==> src/rtl/sensor_scan_pkg.sv <==
// Shared types and helpers for the sensor chain scanner.
package sensor_scan_pkg;

  localparam int unsigned DEFAULT_NUM_BITS = 32;

  typedef enum logic [2:0] {
    IDLE     = 3'd0,
    LOAD     = 3'd1,
    SETTLE   = 3'd2,
    SAMPLE   = 3'd3,
    SHIFT_HI = 3'd4,
    SHIFT_LO = 3'd5,
    COMPARE  = 3'd6,
    GAP      = 3'd7
  } scan_state_t;

  // Bits needed to hold values 0..max_val (at least one bit).
  function automatic int unsigned cnt_width(input int unsigned max_val);
    return (max_val < 1) ? 1 : $clog2(max_val + 1);
  endfunction

endpackage

==> src/rtl/sensor_scan_controller_if.sv <==
// Publish/acknowledge path between the scanner and the memory-mapped I/O manager.
interface sensor_scan_controller_if
  import sensor_scan_pkg::*;
#(
  parameter int unsigned NUM_BITS = DEFAULT_NUM_BITS
);
  logic [NUM_BITS-1:0] board_out;
  logic                change_pending;
  logic                change_ack;
  logic                overrun;

  modport master (output board_out, change_pending, overrun, input change_ack);
  modport slave  (input board_out, change_pending, overrun, output change_ack);
endinterface

==> src/rtl/scan_debouncer.sv <==
// Debounces successive scan words and publishes a stable board with a pending/ack handshake.
module scan_debouncer
  import sensor_scan_pkg::*;
#(
  parameter int unsigned NUM_BITS     = DEFAULT_NUM_BITS,
  parameter int unsigned STABLE_SCANS = 4
) (
  input  logic                clock,
  input  logic                reset,
  input  logic [NUM_BITS-1:0] scan_word,
  input  logic                compare,
  input  logic                change_ack,
  output logic [NUM_BITS-1:0] board_out,
  output logic                change_pending,
  output logic                overrun
);

  localparam int unsigned     SW         = cnt_width(STABLE_SCANS);
  localparam logic [SW-1:0]   STABLE_MAX = SW'(STABLE_SCANS);

  logic [NUM_BITS-1:0] candidate;
  logic [SW-1:0]       stable_cnt;
  logic [SW-1:0]       next_cnt;
  logic                publish;

  always_comb begin
    next_cnt = SW'(1);
    if (scan_word == candidate)
      next_cnt = (stable_cnt == STABLE_MAX) ? STABLE_MAX : stable_cnt + SW'(1);
    publish = compare && (next_cnt == STABLE_MAX) && (scan_word != board_out);
  end

  always_ff @(posedge clock or posedge reset) begin
    if (reset) begin
      candidate      <= '0;
      stable_cnt     <= '0;
      board_out      <= '0;
      change_pending <= 1'b0;
      overrun        <= 1'b0;
    end else begin
      if (compare) begin
        candidate  <= scan_word;
        stable_cnt <= next_cnt;
      end
      if (publish)
        board_out <= scan_word;
      // A publish beats a same-cycle ack; that ack still consumes the old board, so no overrun.
      if (publish)
        change_pending <= 1'b1;
      else if (change_ack)
        change_pending <= 1'b0;
      if (publish && change_pending && !change_ack)
        overrun <= 1'b1;
      else if (change_ack)
        overrun <= 1'b0;
    end
  end

endmodule

==> src/rtl/sensor_scan_controller.sv <==
// Sequences the sensor shift-register chain (load, settle, serial shift) and feeds the debouncer.
module sensor_scan_controller
  import sensor_scan_pkg::*;
#(
  parameter int unsigned CLK_DIV      = 50,
  parameter int unsigned NUM_BITS     = DEFAULT_NUM_BITS,
  parameter int unsigned STABLE_SCANS = 4,
  parameter int unsigned GAP_CYCLES   = 1000
) (
  input  logic clock,
  input  logic reset,
  input  logic enable,
  input  logic in_val,
  output logic sr_clk,
  output logic parallel_mode,
  output logic busy,
  output logic scan_done,
  sensor_scan_controller_if.master bus
);

  localparam int unsigned   TW       = cnt_width((CLK_DIV > GAP_CYCLES) ? CLK_DIV : GAP_CYCLES);
  localparam int unsigned   BW       = cnt_width(NUM_BITS);
  localparam logic [TW-1:0] DIV_LAST = TW'(CLK_DIV - 1);
  localparam logic [TW-1:0] GAP_LAST = TW'(GAP_CYCLES - 1);
  localparam logic [BW-1:0] BIT_LAST = BW'(NUM_BITS - 1);

  scan_state_t         state;
  logic [TW-1:0]       tick;
  logic [BW-1:0]       bit_idx;
  logic [NUM_BITS-1:0] shift_q;
  logic [NUM_BITS-1:0] board_q;
  logic                pending_q;
  logic                overrun_q;

  always_ff @(posedge clock or posedge reset) begin
    if (reset) begin
      state         <= IDLE;
      tick          <= '0;
      bit_idx       <= '0;
      shift_q       <= '0;
      sr_clk        <= 1'b0;
      parallel_mode <= 1'b1;
    end else begin
      case (state)
        IDLE: begin
          if (enable) begin
            state         <= LOAD;
            parallel_mode <= 1'b0;
            tick          <= '0;
          end
        end
        LOAD: begin
          if (tick == DIV_LAST) begin
            state         <= SETTLE;
            parallel_mode <= 1'b1;
            tick          <= '0;
          end else tick <= tick + TW'(1);
        end
        SETTLE: begin
          if (tick == DIV_LAST) begin
            state   <= SAMPLE;
            tick    <= '0;
            bit_idx <= '0;
          end else tick <= tick + TW'(1);
        end
        SAMPLE: begin
          // MSB-first left shift lands sample k at bit NUM_BITS-1-k once all bits are in.
          shift_q <= {shift_q[NUM_BITS-2:0], in_val};
          tick    <= '0;
          if (bit_idx == BIT_LAST) state <= COMPARE;
          else begin
            state  <= SHIFT_HI;
            sr_clk <= 1'b1;
          end
        end
        SHIFT_HI: begin
          if (tick == DIV_LAST) begin
            state  <= SHIFT_LO;
            sr_clk <= 1'b0;
            tick   <= '0;
          end else tick <= tick + TW'(1);
        end
        SHIFT_LO: begin
          if (tick == DIV_LAST) begin
            state   <= SAMPLE;
            bit_idx <= bit_idx + BW'(1);
            tick    <= '0;
          end else tick <= tick + TW'(1);
        end
        COMPARE: begin
          state <= GAP;
          tick  <= '0;
        end
        GAP: begin
          if (tick == GAP_LAST) begin
            tick <= '0;
            if (enable) begin
              state         <= LOAD;
              parallel_mode <= 1'b0;
            end else state <= IDLE;
          end else tick <= tick + TW'(1);
        end
        default: state <= IDLE;
      endcase
    end
  end

  assign busy      = (state != IDLE) && (state != GAP);
  assign scan_done = (state == COMPARE);

  scan_debouncer #(
    .NUM_BITS    (NUM_BITS),
    .STABLE_SCANS(STABLE_SCANS)
  ) u_debouncer (
    .clock         (clock),
    .reset         (reset),
    .scan_word     (shift_q),
    .compare       (scan_done),
    .change_ack    (bus.change_ack),
    .board_out     (board_q),
    .change_pending(pending_q),
    .overrun       (overrun_q)
  );

  assign bus.board_out      = board_q;
  assign bus.change_pending = pending_q;
  assign bus.overrun        = overrun_q;

endmodule

==> src/flat_wrapper.sv <==
// flat-port wrapper written by rule: the top's interface ports become plain ports
module sensor_scan_controller_flat import sensor_scan_pkg::*;
#(
  parameter int unsigned CLK_DIV      = 50,
  parameter int unsigned NUM_BITS     = DEFAULT_NUM_BITS,
  parameter int unsigned STABLE_SCANS = 4,
  parameter int unsigned GAP_CYCLES   = 1000
)
  (clock, reset, enable, in_val, sr_clk, parallel_mode, busy, scan_done, bus_board_out, bus_change_pending, bus_overrun, bus_change_ack);
  sensor_scan_controller_if #(.NUM_BITS(NUM_BITS)) bus_i ();
  input  logic clock;
  input  logic reset;
  input  logic enable;
  input  logic in_val;
  output logic sr_clk;
  output logic parallel_mode;
  output logic busy;
  output logic scan_done;
  output wire logic [$bits(bus_i.board_out)-1:0] bus_board_out;
  output wire logic [$bits(bus_i.change_pending)-1:0] bus_change_pending;
  output wire logic [$bits(bus_i.overrun)-1:0] bus_overrun;
  input wire logic [$bits(bus_i.change_ack)-1:0] bus_change_ack;
  assign bus_board_out = bus_i.board_out;
  assign bus_change_pending = bus_i.change_pending;
  assign bus_overrun = bus_i.overrun;
  assign bus_i.change_ack = bus_change_ack;
  sensor_scan_controller #(.CLK_DIV(CLK_DIV), .NUM_BITS(NUM_BITS), .STABLE_SCANS(STABLE_SCANS), .GAP_CYCLES(GAP_CYCLES)) u_core (.clock(clock), .reset(reset), .enable(enable), .in_val(in_val), .sr_clk(sr_clk), .parallel_mode(parallel_mode), .busy(busy), .scan_done(scan_done), .bus(bus_i));
endmodule
==> config.mk <==
export PLATFORM = ihp-sg13g2
export DESIGN_NAME = sensor_scan_controller_flat
export DESIGN_NICKNAME = d
export VERILOG_FILES = /design/src/rtl/sensor_scan_pkg.sv /design/src/rtl/sensor_scan_controller_if.sv /design/src/rtl/scan_debouncer.sv /design/src/rtl/sensor_scan_controller.sv /design/src/flat_wrapper.sv
export SDC_FILE = /design/constraint.sdc
export NUM_CORES = 1
export LEC_CHECK = 0
export BUFFER_PORTS_ARGS = -buffer_cell sg13g2_buf_2
export CAP_MARGIN = 5
export CORE_MARGIN = 20
export CORE_UTILIZATION = 30
export DETAILED_ROUTE_END_ITERATION = 12
export HOLD_SLACK_MARGIN = 0.15
export PLACE_DENSITY_LB_ADDON = 0.2
export SLEW_MARGIN = 30
export SYNTH_ARGS = -nofsm -noshare
export SYNTH_HDL_FRONTEND = slang
export SYNTH_SLANG_ARGS = --single-unit
export TNS_END_PERCENT = 50
==> constraint.sdc <==
create_clock -name clock -period 4.09 [get_ports clock]
set_input_delay 0.818 -clock clock [delete_from_list [all_inputs] [get_ports clock]]
set_output_delay 0.818 -clock clock [all_outputs]
set_load 0.01 [all_outputs]
==> out/qor.csv <==
metric,value,unit
status,finished with violations,
violations,fanout limit,
cts_buffer_depth,3,
syn-cell-area,11200,um^2
swShare,0.211,
timing.fmax,0.470,GHz
grt_antenna_before_repair,0,
viasPerCell,6.36,
num_tap_cells,0,
slew_headroom,0.808,
finalWirelength,19.0,mm
clk_pin_slew_worst_paths,20,ps
ir_drop,11700,uV
clkLatencyLatePin,370,ps
comb_power_share,0.151,
crit_fanout,7,
start_kind,flip-flop,
core-area,36500,um^2
yosysWarnings,1,
final_common_cell,dfrbpq_1,
drive_above_1_share,0.179,
synthCells,498,
ant_nets,0,
finalInstanceArea,12500,um^2
grtUsageTotal,0.0483,
ys_ff_latch,122,
setup_tns,0,ps
grt_pass1_wl,29.5,mm
internal-power,3.29,mW
nFillCells,2281,
leakage,1580,nW
drv_fanout,1,
drt_iter0_drc,135,
htree_levels,5,
synth.distinct_cells,31,
final_hold_viol_count,0,
wl_per_cell,32.7,um
critPathMaxStageDelay,250,ps
grt_pass1_vias,4144,
crit_buf_inv,2,
setup_viol,0,
die_area,54400,um^2
start_util,0.307,
switchingPower,0.879,mW
crit_required,3270,ps
syn_to_final_growth,11.2,%
drc_errors,0,
syn_nets,503,
nets,583,
placementRows,50,
path_cells,"nand2_1, or2_1, inv_1, buf_2",
worst_pin_slew,482,ps
dieHeight,233,um
drt-pass1-iter-count,4,
layout_common_cells,"dfrbpq_1 (122), mux2_1 (92), buf_2 (44)",
numCtsBuffers,49,
maxCapViolations,0,
via_count,3702,
end_kind,output pin,
cts_root_buf,buf_8,
io_pins,43,
cts_sinks,122,
place_area,10900,um^2
dp_hpwl,13.9,mm
overflow,0,
power_frac_clock,0.387,
ctsResizeCount,0,
report.final.slew_viol_count,0,
min_path_type,reg2reg,
diodes,0,
grt_max_degree,17,
avgSynthCellArea,22.5,um^2
slowest_stage,dfrbpq_1,
ys_seq_area_frac,0.533,
critical-path-top-delay-family,buffers and inverters,
path_class,reg2out,
gp_congestion,0.477,
fin_crit_sh,0.520,
cellPowerDensity,335,nW/um^2
p_seq_frac,0.461,
postCtsSetupBuffers,0,
cts.hold.buffers_added,0,
die_w,233,um
worstPathArrival,1310,ps
cts_tree,built,
min_period,2130,ps
numPortBuffers,42,
rsz0062_at_grt,no,
fin_skew,16.9,ps
-- final timing paths --
kind                                                         end  slack (ps)  cells after the start                from
worst min register to register                 u_core.bit_idx[1]         310                      2   u_core.bit_idx[1]
worst min-delay path                           u_core.bit_idx[1]         310                      2   u_core.bit_idx[1]
min in group asynchronous                         u_core.tick[4]         770                      2               reset
worst max-delay path                                   scan_done        1960                      4     u_core.state[2]
worst max register to register  u_core.u_debouncer.board_out[29]        1980                      8  u_core.shift_q[19]
max in group asynchronous        u_core.u_debouncer.board_out[4]        2290                      7               reset
-- cells in the mapped netlist --
| master | number | area [um^2] |
|---|---|---|
| inv_1 | 14 | 76.2 |
| buf_1 | 12 | 87.1 |
| or2_1 | 3 | 27.2 |
| buf_16 | 3 | 136 |
| a221oi_1 | 5 | 72.6 |
| nand4_1 | 13 | 142 |
| a21oi_1 | 17 | 154 |
| buf_4 | 12 | 174 |
| and4_1 | 3 | 43.5 |
| nand3_1 | 5 | 45.4 |
| dfrbpq_1 | 122 | 5980 |
| xor2_1 | 37 | 537 |
| and2_1 | 5 | 45.4 |
| nor3_2 | 1 | 16.3 |
| nor4_1 | 12 | 131 |
| nand3b_1 | 1 | 12.7 |
| xnor2_1 | 36 | 523 |
| a21o_1 | 3 | 38.1 |
| nand2b_1 | 3 | 27.2 |
| nor2b_1 | 8 | 72.6 |
| nand2_2 | 1 | 10.9 |
| and3_1 | 4 | 50.8 |
| mux2_2 | 7 | 140 |
| buf_8 | 22 | 519 |
| mux2_1 | 92 | 1670 |
| o21ai_1 | 13 | 118 |
| nor2_1 | 23 | 167 |
| buf_2 | 3 | 27.2 |
| nor3_1 | 7 | 63.5 |
| nand2_1 | 9 | 65.3 |
| nor4_2 | 2 | 43.5 |
-- power groups by stage --
stage / combinational (mW) / clock [mW] / sequential, mW
floorplan: 0.631 / 0 / 1.87
global placement: 0.641 / 0 / 1.94
detailed placement: 0.642 / 0 / 1.94
CTS: 0.643 / 1.63 / 1.93
global route: 0.703 / 1.70 / 1.94
finish: 0.632 / 1.62 / 1.93
-- kinds of logic after synthesis --
group | after synthesis | synth area share
AO/OA/AOI/OAI | 38 | 0.0341
multiplexers | 99 | 0.161
flip-flops | 122 | 0.533
XOR/XNOR | 73 | 0.0945
AND/OR/NAND/NOR | 100 | 0.0859
buffers and inverters | 66 | 0.0910
-- metal layers --
layer   global-route usage  up-vias  wire, um
Metal1                   -     1973         -
Metal2               0.115     1706      9990
Metal3              0.0815       23      8890
Metal4                   0        0       164
Metal5                   0        -         0
-- stage by stage --
stage / hold slack [ps] / power, mW / setup WS, ps / instances / utilization
after global routing: 334 / 4.34 / 1800 / 582 / 0.342
after detailed placement: 307 / 2.58 / 1900 / 527 / 0.300
after floorplan: 280 / 2.51 / 975 / 498 / -
final: 314 / 4.17 / 1960 / 582 / 0.342
after CTS: 318 / 4.21 / 1920 / 582 / 0.342
after global placement: 292 / 2.58 / 1950 / 527 / 0.300
-- flip-flops by register name, indices dropped and copies added, names as in the netlist, 3 cells and up --
register and count:
u_core.u_debouncer.candidate 32, u_core.u_debouncer.board_out 32, u_core.u_debouncer.stable_cnt 3, u_core.tick 10, u_core.state 3, u_core.shift_q 32
u_core.bit_idx 6
-- layout make-up --
type                            instances  area (um^2)  area share
Clock buffer                           49         1500       0.121
Clock inverter                          6         32.7     0.00262
Inverter                               14         76.2     0.00611
Multi-Input combinational cell        310         4210       0.338
Timing Repair Buffer                   81          668      0.0535
Sequential cell                       122         5980       0.479
-- tightest hold or removal path: cells and delay by family (launching register included) --
family	cells	cell delay (ps)
AOI/OAI and AO/OA	1	50
and+or+nand+nor	1	40
DFF	1	180
Note: power is estimated with default switching activity, not from simulation.
